## config.mk

```make
export PLATFORM = asap7
export DESIGN_NAME = alu_op_sequencer
export DESIGN_NICKNAME = d
export VERILOG_FILES = /design/src/rtl/alu_op_sequencer.sv
export SDC_FILE = /design/constraint.sdc
export NUM_CORES = 1
export LEC_CHECK = 0
export BUFFER_PORTS_ARGS = -buffer_cell BUFx2_ASAP7_75t_R
export CAP_MARGIN = 20
export CORE_MARGIN = 1.5
export CORE_UTILIZATION = 58
export CORNER = TC
export CTS_CLUSTER_DIAMETER = 40
export CTS_CLUSTER_SIZE = 8
export DETAILED_ROUTE_END_ITERATION = 6
export PLACE_DENSITY_LB_ADDON = 0.3
export SLEW_MARGIN = 20
export SYNTH_ARGS = -nofsm -noshare
export SYNTH_HDL_FRONTEND = slang
export SYNTH_SLANG_ARGS = --single-unit
```

## constraint.sdc

```tcl
# times in ps, capacitances in fF
create_clock -name clk -period 490 [get_ports clk]
set_input_delay 73.5 -clock clk [delete_from_list [all_inputs] [get_ports clk]]
set_output_delay 73.5 -clock clk [all_outputs]
set_load 2 [all_outputs]
```

## src/rtl/alu_op_sequencer.sv

```systemverilog
// alu_op_sequencer: control stage in front of the 8:1 ALU result mux.
// Accepts one opcode at a time over valid/ready, drives the mux select, and
// sequences MULT as LOAD + WIDTH shift-add STEP cycles + write-back.
// Optional build macro ALU_SEQ_ABORT_EN adds the abort input and aborted pulse.
// CNT_W must satisfy 2**CNT_W > WIDTH so WIDTH-1 fits in the step counter.
module alu_op_sequencer #(
    parameter int WIDTH = 32,
    parameter int CNT_W = 6
) (
    input  logic       clk,
    input  logic       rst_n,
    input  logic       req_valid,
    output logic       req_ready,
    input  logic [2:0] req_op,
    output logic [2:0] sel,
    output logic       mult_load,
    output logic       mult_step,
    output logic       res_we,
    output logic       done,
`ifdef ALU_SEQ_ABORT_EN
    input  logic       abort,
    output logic       aborted,
`endif
    output logic       busy
);

    typedef enum logic [2:0] {
        ST_IDLE = 3'd0,
        ST_EXEC = 3'd1,
        ST_LOAD = 3'd2,
        ST_STEP = 3'd3,
        ST_WB   = 3'd4
    } state_t;

    localparam logic [2:0]       OP_MULT   = 3'b111;
    localparam logic [CNT_W-1:0] CNT_START = CNT_W'(WIDTH - 1);

    state_t           r_state;
    state_t           w_state_next;
    logic [CNT_W-1:0] r_cnt;
    logic [CNT_W-1:0] w_cnt_next;
    logic [2:0]       r_sel;
    logic             w_idle;
    logic             w_accept;

    assign w_idle   = (r_state == ST_IDLE);
    assign w_accept = req_valid && w_idle;

`ifdef ALU_SEQ_ABORT_EN
    logic w_abort_hit;
    logic r_aborted;

    // Abort only matters while the multiplier is being driven.
    assign w_abort_hit = abort && ((r_state == ST_LOAD) || (r_state == ST_STEP));

    // One-cycle pulse in the cycle following the abort edge.
    always_ff @(posedge clk or negedge rst_n) begin
        if (!rst_n) begin
            r_aborted <= 1'b0;
        end else begin
            r_aborted <= w_abort_hit;
        end
    end

    assign aborted = r_aborted;
`endif

    // State, step counter and latched opcode.
    always_ff @(posedge clk or negedge rst_n) begin
        if (!rst_n) begin
            r_state <= ST_IDLE;
            r_cnt   <= '0;
            r_sel   <= '0;
        end else begin
            // NOTE: non-blocking so every register samples pre-edge values of the others.
            r_state <= w_state_next;
            r_cnt   <= w_cnt_next;
            if (w_accept) begin
                r_sel <= req_op;
            end
        end
    end

    // Next-state and counter update; MULT leaves STEP on the edge where the counter is 0.
    always_comb begin
        // NOTE: hold-current defaults first so no path leaves a target unassigned (no latch).
        w_state_next = r_state;
        w_cnt_next   = r_cnt;
        case (r_state)
            ST_IDLE: begin
                if (w_accept) begin
                    w_state_next = (req_op == OP_MULT) ? ST_LOAD : ST_EXEC;
                end
            end
            ST_EXEC: w_state_next = ST_IDLE;
            ST_LOAD: begin
                w_state_next = ST_STEP;
                w_cnt_next   = CNT_START;
            end
            ST_STEP: begin
                if (r_cnt == '0) begin
                    w_state_next = ST_WB;
                end else begin
                    w_cnt_next = r_cnt - CNT_W'(1);
                end
            end
            ST_WB:   w_state_next = ST_IDLE;
            default: begin
                w_state_next = ST_IDLE;
                w_cnt_next   = '0;
            end
        endcase
`ifdef ALU_SEQ_ABORT_EN
        if (w_abort_hit) begin
            w_state_next = ST_IDLE;
            w_cnt_next   = '0;
        end
`endif
    end

    // Outputs are pure decodes of registered state, so no input reaches an output combinationally.
    assign req_ready = w_idle;
    assign busy      = !w_idle;
    assign sel       = r_sel;
    assign mult_load = (r_state == ST_LOAD);
    assign mult_step = (r_state == ST_STEP);
    assign res_we    = (r_state == ST_EXEC) || (r_state == ST_WB);
    assign done      = res_we;

endmodule
```

Word level (Yosys, flattened, before mapping)
Cells that the tools add are included.

Bitwise logic cells: 1. Reductions and logical operators: 8. Equal/unequal tests: 8. Multiplexer cells: 6. Add/sub/neg operators: 1.

Operator list (count): $pmux 6 s3 (1); $pmux 3 s3 (1); $eq 3x2->1 const B (2); $eq 3x3->1 const B (2); $logic_not 6->1 (1); $mux 3 (2); $mux 6 (1); $sub 6x1->6 const B (1); $ne 2x1->1 const B (2); $reduce_and 2->1 (2); $eq 3x1->1 const B (1); $logic_not 3->1 (1); $reduce_or 3->1 (1); $mux 2 (1); $ne 2x2->1 const B (1); $logic_and 1x1->1 (1); $logic_not 1->1 (1); $logic_or 1x1->1 (1); $not 1->1 (1).

Word-level logic and storage cells: 27. Output and inout port bits: 9. Flip-flop bits (word level): 12.

Longest topological paths before layout
Gate-level depths: netlist of run 1.

Depth after elaboration: 4. Gate-level depth with buffers: 6.

Least setup slack after synthesis of run 1
OpenSTA, ideal clock, no wires.

Path type: register -> output. From: register r_state[2]. To: output port res_we. Cell stages (with the launch flop): 5. Path slack: 233.2 ps. Path buffers: 2. Data required time: 416.5 ps. Arrival time: 183.2 ps. Cells stage by stage: DFFASRHQNx1 > BUFx2 > XOR2x2 > AND2x2 > BUFx2.

Word-level cells in the longest chain between the ends: 2. Elaborated cells between the ends (all ways): 3.

Ends and longest elaborated chain: start: declaration (RTL line 38) `state_t r_state;`; start signal: assignment (RTL line 76) `r_state <= w_state_next;`; $eq 3x1->1 / $eq 3x3->1 (equally long branches) (RTL line 127) `assign res_we = (r_state == ST_EXEC) || (r_state == ST_WB);`; $logic_or 1x1->1 (*) (RTL line 127); end: declaration (RTL line 18) `output logic res_we,`.

Mark *: on every way between the ends. The rest lies on a longest branch, timed or not.

Final worst setup path of run 1
From: register r_state[0]. To: output port mult_step.

Word-level cells in the longest chain between the ends: 1.

Ends and longest elaborated chain: $eq 3x2->1 (RTL line 126) `assign mult_step = (r_state == ST_STEP);`; end: declaration (RTL line 17) `output logic mult_step,`.

Every way passes these cells.

==> results.txt, run 1 <==
----------------------------------------------------
[GRT]
  Total track usage ... 0.04602
  Overflow left after global routing ... 0
  Global-route wire length before repair ... approximately 300 um
  Number of global-route vias before repair ... 706
  Largest net degree at the start of global routing ... 15

[Worst setup path]
  Type of element capturing the critical path ... primary output
  Cell family contributing the most delay on the critical path ... flip-flops
  Data required, critical path ... around 420 ps
  Endpoint arrival time on the critical path ... roughly 240 ps
  Slack of the worst reg-to-reg path ... approximately 260 ps
  Buffer and inverter count on the worst path ... 2
  FF-to-FF Start ... r_state[2]
  FF-to-FF path depth ... 4
  Slowest Stage Delay on Critical Path ... around 100 ps
  Critical path, cell by cell ... INVx1 > AND3x1 > BUFx2
  Worst Path Class, Setup ... reg -> out
  Critical Path Start Type ... flop
  Highest-delay cell along the critical path ... DFFASRHQNx1
  End of the worst register-to-register path ... r_cnt[3]
  Worst-path maximum fanout ... 13

[Clock network]
  TritonCTS clock tree ... built
  Maximum root-to-sink buffer count ... 2
  CTS clk-pin slew, worst paths ... approximately 23 ps
  Post CTS Setup Buffer Count ... 0
  Clock network latency to the later pin of the worst-skew pair ... about 41 ps
  CTS buffer count ... 3
  Resized Gates After CTS ... 0
  Post-cts hold buffer count ... 0
  Number of clock sinks ... 12
  Clock root cell ... BUFx2
  Number of H-tree levels ... 1

[Timing]
  Tcrit/Tclk final ... 0.6392
  Accumulated negative setup slack ... 0 ps
  Final setup viols ... 0
  Hold slack ... around 29 ps
  Minimum period implied by the final worst setup slack ... around 310 ps
  Max frequency ... between 3000 and 4000 MHz
  Max-slew violation count ... 0
  Worst clock skew ... approximately 2.8 ps
  RSZ-0062 raised after global routing ... false
  Rel. slew slack ... 0.6901
  Transition time of the tightest slew-check pin ... between 90 and 100 ps
  Fin. Hold Viols ... 0

[Synth]
  Cell variety after synth ... 20
  Mean post-synth cell area ... 0.1305 um^2
  Synthesis-stage register bit count ... 12
  Leading register cell type out of synthesis ... DFFASRHQNx1
  Gate count after technology mapping ... 80
  Asr flop ratio synth ... 1.000
  Register area share after synthesis ... 0.4358
  Warnings from Yosys ... 1
  Post-Synthesis Cell Area ... 10.44 um^2

[Floorplan]
  Placement Rows ... 15
  Starting Density ... 0.6119
  I/O pin total ... 15
  Die boundary height ... approximately 7.2 um
  Total die area ... between 50 and 60 um^2
  Die width ... around 7.2 um
  Core region area ... 17.06 um^2

[Min path]
  Worst hold path type ... in -> async

[Pwr]
  IR Drop Worst-Case VDD ... between 3 and 4 mV
  P per Cell Area ... 11810 mW/mm^2
  Leakage power figure ... 9.065 nW

[Route]
  Number of remaining DRC errors ... 0
  Total Routed Length ... 185 um
  Total via count after detailed routing ... ~780
  DR vias/cell ... 5.791
  Number of nets with antenna violations after detailed routing ... 0
  DRT Pass-1 Iters ... 2
  Initial DRC Count ... 24
  Wirelength per Cell ... between 1 and 1.5 um

[Final layout]
  Most common library cell in the layout ignoring fill and taps ... BUFx2
  P&R area growth vs syn ... 21.65%
  Fillers ... 89
  Ratio of cells with drive above 1 in the final layout ... 0.3942
  Most used cells in the layout excluding fill and tap cells ... BUFx2 (17), INVx1 (14), DFFASRHQNx1 (12), TIEHIx1 (12)
  Number of nets in the final layout ... 111
  Antenna Diode Count ... 0

[Placement]
  Post-DP HPWL ... around 140 um
  Routability-driven placement congestion ratio ... roughly 0.54
  IO Port Bufs ... 14

[Outcome]
  Status ... finished, final reports clean

[Run]
  Number of max-cap violations ... 0

----------------------------------------------------
==> state kept, by name, summed over array words and instances, names as in the netlist <==
name,cells
r_cnt,6
r_state,3
sel,3
==> routing by layer <==
metal | global-route usage | routed length, um | up-vias
M2 | 0.09898 | 70 | 408
M6 | 0 | 0 | 0
M1 | - | - | 298
M7 | 0 | 0 | -
M3 | 0.08091 | 80 | 58
M5 | 0.02888 | 16 | 0
M4 | 0.01946 | 18 | 12
==> worst max path at each step <==
| stage | cells after the start | startpoint | endpoint |
|---|---|---|---|
| after floorplan | 4 | r_state[2] | res_we |
| after global placement | 3 | r_state[0] | mult_step |
| after detailed placement | 3 | r_state[0] | mult_step |
| after CTS | 3 | r_state[0] | mult_step |
| after global routing | 3 | r_state[0] | mult_step |
| final | 3 | r_state[0] | mult_step |
==> cells in the mapped netlist, types with 3 or more instances <==
cell type	number	area, um^2
AO21x1	6	0.5249
DFFASRHQNx1	12	4.549
OR2x2	3	0.2624
AO21x2	3	0.3062
AND2x2	3	0.2624
BUFx2	3	0.2187
NOR2x1	3	0.2624
OA211x2	3	0.3499
INVx1	14	0.6124
AND3x1	8	0.6998
OA21x2	8	0.8165
==> logic make-up (layout without fill, tap and decap cells) <==
family	Yosys count	count (layout)	share of synthesized area
AO/OA/AOI/OAI	24	24	0.2360
AND/OR/NAND/NOR	23	23	0.2011
buffers and inverters	19	32	0.1075
flip-flops	12	12	0.4358
other	1	12	0.004190
XOR/XNOR	1	1	0.01536
==> per-stage QoR <==
stage | area [um^2] | cells | utilization | power [mW] | setup slack [ps]
after floorplan | 10.92 | 91 | - | 0.1173 | 233.3
after global placement | 12.31 | 130 | 0.7214 | 0.1272 | 229.3
after detailed placement | 12.31 | 130 | 0.7214 | 0.1281 | 226.8
after CTS | 12.70 | 134 | 0.7444 | 0.1505 | 177.3
after global routing | 12.70 | 134 | 0.7444 | 0.1557 | 166.6
final | 12.70 | 134 | 0.7444 | 0.1500 | 176.8
==> layout make-up <==
class / instances / area (um^2) / share of cell area
Timing Repair Buffer: 14 / 1.021 / 0.08037
Multi-Input combinational cell: 48 / 4.724 / 0.3720
Sequential cell: 12 / 4.549 / 0.3582
Inverter: 14 / 0.6124 / 0.04822
Tie cell: 12 / 0.5249 / 0.04133
Tap cell: 30 / 0.8748 / 0.06889
Clock buffer: 4 / 0.3937 / 0.03100
==> where the power goes <==
| group | total, mW | internal [mW] | switching, mW |
|---|---|---|---|
| sequential | 0.0552 | 0.0409 | 0.0143 |
| combinational | 0.0722 | 0.0411 | 0.0310 |
| clock | 0.0226 | 0.0131 | 0.00955 |
| total | 0.150 | 0.0950 | 0.0549 |
Power figures use the tool's default switching activity.
==> run 2, diff against run 1 <==
- ABC_AREA: default -> 1
- CORE_UTILIZATION: 58 -> 55
- clock period: 490 -> 297 ps (I/O delays scaled with it)
==> results.txt, run 2 <==
----------------------------------------------------
[Pwr]
  Leakage power figure ... 9.085 nW (was 9.065 nW)
  IR Drop Worst-Case VDD ... 6.359 mV (was 3.535 mV)
  Cell-internal power ... 0.1545 mW (was 0.09505 mW)
  Net Sw Frac ... 0.5138 (was 0.3661)
  Combinational fraction of design power ... 0.661 (was 0.481)
  P per Cell Area ... 22680 mW/mm^2 (was 11810 mW/mm^2)
  Sequential fraction of design power ... 0.259 (was 0.368)
  Power share of the clock group ... 0.079 (was 0.151)
  Power spent charging and discharging nets ... 0.1633 mW (was 0.05490 mW)
  Power after layout ... 0.3178 mW (was 0.1500 mW)

[Timing]
  Minimum period implied by the final worst setup slack ... ~280 ps
  Tcrit/Tclk final ... 0.9472
  Final setup viols ... 0 (unchanged)
  RSZ-0062 raised after global routing ... false (unchanged)
  Worst clock skew ... 2.338 ps (was 2.768 ps)
  Accumulated negative setup slack ... 0 ps (unchanged)
  Transition time of the tightest slew-check pin ... 78.91 ps (was 99.18 ps)
  Rel. slew slack ... 0.7534 (was 0.6901)
  Max frequency ... ~3600 MHz
  Max-slew violation count ... 0 (unchanged)
  Fin. Hold Viols ... 0 (unchanged)

[Final layout]
  Fillers ... 104 (was 89)
  Most used cells in the layout excluding fill and tap cells ... BUFx2 (17), INVx1 (13), NAND2x1 (12), DFFASRHQNx1 (12), TIEHIx1 (12) (was BUFx2 (17), INVx1 (14), DFFASRHQNx1 (12), TIEHIx1 (12))
  Ratio of cells with drive above 1 in the final layout ... 0.2655 (was 0.3942)
  P&R area growth vs syn ... 22.57% (was 21.65%)
  Largest Register ... r_cnt (unchanged)
  Most common library cell in the layout ignoring fill and taps ... BUFx2 (unchanged)
  Number of nets in the final layout ... 121 (was 111)
  Flip-flop count of the largest register, all copies and words added ... 6 (unchanged)
  Antenna Diode Count ... 0 (unchanged)

[Worst setup path]
  Buffer and inverter count on the worst path ... 2 (unchanged)
  Highest-delay cell along the critical path ... DFFASRHQNx1 (unchanged)
  Slowest Stage Delay on Critical Path ... 80 ps (was 98 ps)
  Type of element capturing the critical path ... primary output (unchanged)
  Critical Path Start Type ... flop (unchanged)
  Worst-path maximum fanout ... 6 (was 13)
  Data required, critical path ... 252 ps (was 417 ps)
  Worst Path Class, Setup ... reg -> out (unchanged)
  Endpoint arrival time on the critical path ... 237 ps (was 240 ps)
  Critical path, cell by cell ... NAND2x1 > NOR2x1 > INVx3 > BUFx2 (was INVx1 > AND3x1 > BUFx2)
  Cell family contributing the most delay on the critical path ... flip-flops (unchanged)

[Clock network]
  Post CTS Setup Buffer Count ... 0 (unchanged)
  Resized Gates After CTS ... 0 (unchanged)
  Clock root cell ... BUFx2 (unchanged)
  TritonCTS clock tree ... built (unchanged)
  Number of clock sinks ... 12 (unchanged)
  Number of H-tree levels ... 1 (unchanged)
  Clock network latency to the later pin of the worst-skew pair ... 40 ps (was 41 ps)
  CTS clk-pin slew, worst paths ... 21 ps (was 23 ps)
  Post-cts hold buffer count ... 0 (unchanged)
  CTS buffer count ... 3 (unchanged)
  Maximum root-to-sink buffer count ... 2 (unchanged)

[GRT]
  Number of global-route vias before repair ... 774 (was 706)
  Global-route wire length before repair ... 340 um (was 300 um)
  Largest net degree at the start of global routing ... 13 (was 15)
  Total track usage ... 0.04644 (was 0.04602)
  Overflow left after global routing ... 0 (unchanged)

[Floorplan]
  Placement Rows ... 16 (was 15)
  I/O pin total ... 15 (unchanged)
  Total die area ... 57.12 um^2 (was 52.45 um^2)
  Die width ... 7.558 um (was 7.242 um)
  Starting Density ... 0.5833 (was 0.6119)
  Die boundary height ... 7.558 um (was 7.242 um)
  Core region area ... 19.60 um^2 (was 17.06 um^2)

[Placement]
  IO Port Bufs ... 14 (unchanged)
  Routability-driven placement congestion ratio ... 0.5157 (was 0.5367)
  Post-DP HPWL ... 172 um (was 144.5 um)

[Min path]
  Worst hold path type ... in -> async (unchanged)

[Synth]
  Post-Synthesis Cell Area ... 11.43 um^2 (was 10.44 um^2)
  Leading area contributor after synthesis ... DFFASRHQNx1 (unchanged)
  Cell types occupying the most area after synthesis ... DFFASRHQNx1 (40%), OAI21x1 (10%), NAND2x1 (9.2%) (was DFFASRHQNx1 (44%), OA21x2 (7.8%), AND3x1 (6.7%))
  Leading register cell type out of synthesis ... DFFASRHQNx1 (unchanged)
  Gate count after technology mapping ... 86 (was 80)
  Register area share after synthesis ... 0.3980 (was 0.4358)
  Cell variety after synth ... 20 (unchanged)
  Synth cell count leaders ... INVx1 (13), DFFASRHQNx1 (12), NAND2x1 (12) (was INVx1 (14), DFFASRHQNx1 (12), AND3x1 (8), OA21x2 (8), AO21x1 (6))
  Library cell with the highest instance count after synthesis ... INVx1 (unchanged)
  Asr flop ratio synth ... 1.000 (unchanged)
  Post-synth top area share ... 0.3980 (was 0.4358)
  Mean post-synth cell area ... 0.1329 um^2 (was 0.1305 um^2)
  Warnings from Yosys ... 1 (unchanged)
  Synthesis-stage register bit count ... 12 (unchanged)

[Route]
  Number of remaining DRC errors ... 0 (unchanged)
  DRT Pass-1 Iters ... 2 (unchanged)
  Total Routed Length ... 198 um (was 185 um)
  Total via count after detailed routing ... 777 (was 776)
  Wirelength per Cell ... 1.366 um (was 1.381 um)
  DR vias/cell ... 5.359 (was 5.791)
  Initial DRC Count ... 19 (was 24)
  Number of nets with antenna violations after detailed routing ... 0 (unchanged)

[Outcome]
  Status ... finished, final reports clean (unchanged)

[Run]
  Number of max-cap violations ... 0 (unchanged)

----------------------------------------------------
-- run 2: cell count changes after synthesis, sizes merged, moves of 4 or more --
cell   before  now
BUF         5    1
OA21        8    1
AND3        8    3
NAND2       2   15
OAI21       0   10
-- run 2: layout make-up --
type,count,area (um^2),area share
inverter,16,0.8165,0.05827
tap,32,0.9331,0.06660
timing repair buffer,14,1.021,0.07284
sequential,12,4.549,0.3247
multi-input combinational,56,5.949,0.4246
clock buffer,3,0.2187,0.01561
tie,12,0.5249,0.03746
-- run 2: worst paths after layout --
| kind | from | end | slack [ps] | depth (start not counted) |
|---|---|---|---|---|
| worst max-delay path | r_state[0] | busy | 16 | 4 |
| max in group asynchronous | rst_n | r_state[2] | 278 | 1 |
| worst min register to register | r_cnt[5] | r_cnt[5] | 57 | 1 |
| worst min-delay path | rst_n | r_cnt[0] | 2 | 1 |
| min in group clk | req_valid | r_state[1] | 36 | 3 |
| worst max register to register | r_state[1] | r_cnt[3] | 46 | 7 |
-- run 2: routing by layer --
metal  wire (um)  GRT usage  part of all wire  vias up
M2            64    0.08099              0.32      421
M1             -          -                 -      312
M5             8    0.02044             0.040        0
M3           110     0.1043              0.56       30
M4            14    0.01866             0.071       14
M7             0          0                 0        -
M6             0          0                 0        0
-- run 2: metrics by stage --
| stage | worst slack, ps | hold WS [ps] | utilization | cells | area (um^2) |
|---|---|---|---|---|---|
| after floorplan | 57.60 | 23.39 | - | 97 | 11.91 |
| after global routing | 6.493 | 1.478 | 0.7150 | 145 | 14.01 |
| after detailed placement | 45.23 | 50.23 | 0.7039 | 142 | 13.79 |
| final | 15.67 | 1.793 | 0.7150 | 145 | 14.01 |
| after global placement | 49.40 | 50.07 | 0.7039 | 142 | 13.79 |
| after CTS | 14.93 | 1.984 | 0.7150 | 145 | 14.01 |
-- run 2: cells by family after synthesis --
family | count (synthesis) | synth area share
buffers and inverters | 17 | 0.07781
XOR/XNOR | 2 | 0.02806
AO/OA/AOI/OAI | 24 | 0.2232
flip-flops | 12 | 0.3980
other | 1 | 0.003827
AND/OR/NAND/NOR | 30 | 0.2691
-- run 2: power groups by stage --
stage	Sequential [mW]	Clock [mW]	Combinational (mW)
CTS	0.0827	0.0254	0.212
detailed placement	0.0840	0	0.211
floorplan	0.0815	0	0.175
finish	0.0824	0.0252	0.210
global placement	0.0829	0	0.209
global route	0.0839	0.0272	0.222
-- run 2: worst reg2reg max path, delay by kind of cell, from the launching register on --
kind	cells	stage delay (ps)
AOI/OAI and AO/OA	1	41
buffers and inverters	2	32
and+or+nand+nor	4	78
DFF	1	82
==> run 3, diff against run 2 <==
- ABC_AREA: 1 -> 0
- CORE_UTILIZATION: 55 -> 54
- SLEW_MARGIN: 20 -> default
==> results.txt, run 3 (synthesis results as in run 1) <==
----------------------------------------------------
[Timing]
  Worst clock skew ... 3.111 ps (was 2.338 ps)
  Fin. Hold Viols ... 0 (unchanged)
  Tcrit/Tclk final ... 0.9585 (was 0.9472)
  Transition time of the tightest slew-check pin ... 95.37 ps (was 78.91 ps)
  Accumulated negative setup slack ... 0 ps (unchanged)
  Minimum period implied by the final worst setup slack ... 284.7 ps (was 281.3 ps)
  Max frequency ... 3513 MHz (was 3555 MHz)
  Max-slew violation count ... 0 (unchanged)
  Final setup viols ... 0 (unchanged)
  Rel. slew slack ... 0.7020 (was 0.7534)
  RSZ-0062 raised after global routing ... false (unchanged)

[Worst setup path]
  Highest-delay cell along the critical path ... DFFASRHQNx1 (unchanged)
  Endpoint arrival time on the critical path ... 240 ps (was 237 ps)
  FF-to-FF path depth ... 4 (was 7)
  Worst Path Class, Setup ... reg -> out (unchanged)
  Slowest Stage Delay on Critical Path ... 97 ps (was 80 ps)
  Slack of the worst reg-to-reg path ... 71 ps (was 46 ps)
  Data required, critical path ... 252 ps (about the same)
  Critical Path Start Type ... flop (unchanged)
  FF-to-FF Start ... r_state[2] (was r_state[1])
  End of the worst register-to-register path ... r_cnt[3] (unchanged)
  Critical path, cell by cell ... INVx1 > AND3x1 > BUFx2 (was NAND2x1 > NOR2x1 > INVx3 > BUFx2)
  Type of element capturing the critical path ... primary output (unchanged)
  Worst-path maximum fanout ... 13 (was 6)

[Clock network]
  TritonCTS clock tree ... built (unchanged)
  Resized Gates After CTS ... 0 (unchanged)
  Number of clock sinks ... 12 (unchanged)
  Maximum root-to-sink buffer count ... 2 (unchanged)
  Number of H-tree levels ... 1 (unchanged)
  CTS buffer count ... 3 (unchanged)
  Clock network latency to the later pin of the worst-skew pair ... 42 ps (was 40 ps)
  CTS clk-pin slew, worst paths ... 24 ps (was 21 ps)
  Post CTS Setup Buffer Count ... 0 (unchanged)
  Clock root cell ... BUFx2 (unchanged)

[Route]
  DRT Pass-1 Iters ... 3 (was 2)
  DR vias/cell ... 5.652 (was 5.359)
  Total via count after detailed routing ... 763 (was 777)
  Number of nets with antenna violations after detailed routing ... 0 (unchanged)
  Wirelength per Cell ... 1.378 um (was 1.366 um)
  Total Routed Length ... 186 um (was 198 um)
  Initial DRC Count ... 37 (was 19)
  Number of remaining DRC errors ... 0 (unchanged)

[Final layout]
  Ratio of cells with drive above 1 in the final layout ... 0.4000 (was 0.2655)
  Most common library cell in the layout ignoring fill and taps ... BUFx2 (unchanged)
  Most used cells in the layout excluding fill and tap cells ... BUFx2 (18), INVx1 (14), DFFASRHQNx1 (12), TIEHIx1 (12) (was BUFx2 (17), INVx1 (13), NAND2x1 (12), DFFASRHQNx1 (12), TIEHIx1 (12))
  Number of nets in the final layout ... 112 (was 121)
  Antenna Diode Count ... 0 (unchanged)
  Flip-flop count of the largest register, all copies and words added ... 6 (unchanged)
  Largest Register ... r_cnt (unchanged)
  P&R area growth vs syn ... 22.35% (was 22.57%)

[Placement]
  Routability-driven placement congestion ratio ... 0.5212 (was 0.5157)
  IO Port Bufs ... 14 (unchanged)
  Post-DP HPWL ... 141.6 um (was 172 um)

[Floorplan]
  Placement Rows ... 15 (was 16)
  Die width ... 7.396 um (was 7.558 um)
  I/O pin total ... 15 (unchanged)
  Total die area ... 54.70 um^2 (was 57.12 um^2)
  Starting Density ... 0.5893 (was 0.5833)
  Die boundary height ... 7.396 um (was 7.558 um)
  Core region area ... 17.71 um^2 (was 19.60 um^2)

[Pwr]
  Net Sw Frac ... 0.3678 (was 0.5138)
  Power spent charging and discharging nets ... 0.09134 mW (was 0.1633 mW)
  Power after layout ... 0.2483 mW (was 0.3178 mW)
  Cell-internal power ... 0.1570 mW (was 0.1545 mW)
  Leakage power figure ... 9.133 nW (was 9.085 nW)
  Sequential fraction of design power ... 0.366 (was 0.259)
  P per Cell Area ... 19440 mW/mm^2 (was 22680 mW/mm^2)
  Combinational fraction of design power ... 0.481 (was 0.661)
  Power share of the clock group ... 0.153 (was 0.079)
  IR Drop Worst-Case VDD ... 6.950 mV (was 6.359 mV)

[Outcome]
  Status ... finished, final reports clean (unchanged)

[Min path]
  Worst hold path type ... in -> async (unchanged)

[GRT]
  Largest net degree at the start of global routing ... 15 (was 13)
  Overflow left after global routing ... 0 (unchanged)
  Global-route wire length before repair ... 302 um (was 340 um)
  Total track usage ... 0.04505 (was 0.04644)
  Number of global-route vias before repair ... 711 (was 774)

[Run]
  Number of max-cap violations ... 0 (unchanged)

----------------------------------------------------
==> run 3: worst max-delay path by stage <==
stage	from	end	slack, ps
floorplan	r_state[2]	res_we	69
global placement	r_state[0]	mult_step	65
detailed placement	r_state[0]	mult_step	63
CTS	r_state[0]	mult_step	12
global route	r_state[0]	mult_step	0.5
finish	r_state[0]	mult_step	12
==> run 3: final cells by class <==
class,instances,area (um^2)
Timing Repair Buffer,15,1.094
Multi-Input combinational cell,48,4.724
Inverter,14,0.6124
Fill cell,97,4.943
Clock buffer,4,0.3937
Tap cell,30,0.8748
Tie cell,12,0.5249
Sequential cell,12,4.549
==> run 3: power groups by stage <==
stage,Clock (mW),Combinational (mW),Sequential (mW)
6_report,0.0380,0.119,0.0909
3_5_place_dp,0,0.119,0.0921
5_1_grt,0.0400,0.125,0.0928
4_1_cts,0.0387,0.120,0.0906
2_1_floorplan,0,0.113,0.0806
3_3_place_gp,0,0.118,0.0914
==> run 3: layer usage <==
metal | vias up | track usage | wire, um
M3 | 59 | 0.07930 | 83
M4 | 15 | 0.01673 | 19
M6 | 0 | 0 | 0
M7 | - | 0 | 0
M5 | 0 | 0.02674 | 14
M2 | 389 | 0.1004 | 67
M1 | 300 | - | -
==> run 3: timing repair <==
| item | 4_1_cts | 5_1_grt |
|---|---|---|
| endpoints found under the hold margin | 3 | 0 |
| hold buffers | 1 | 0 |
| endpoints found under the setup margin | 0 | 0 |
==> run 3: worst max-delay path, delay by kind of cell (launching register included) <==
kind / cells / cell delay (ps)
buffers and inverters: 2 / 67
DFF: 1 / 97
and+or+nand+nor: 1 / 34
==> run 3: stage by stage <==
stage / utilization / instances / worst slack [ps] / cell area (um^2) / hold WS [ps]
2_1_floorplan: - / 91 / 69.20 / 10.92 / 23.39
3_3_place_gp: 0.6947 / 130 / 64.73 / 12.31 / 49.97
3_5_place_dp: 0.6947 / 130 / 62.56 / 12.31 / 50.21
4_1_cts: 0.7210 / 135 / 12.15 / 12.77 / 15.16
5_1_grt: 0.7210 / 135 / 0.4967 / 12.77 / 15.01
6_report: 0.7210 / 135 / 12.33 / 12.77 / 14.21
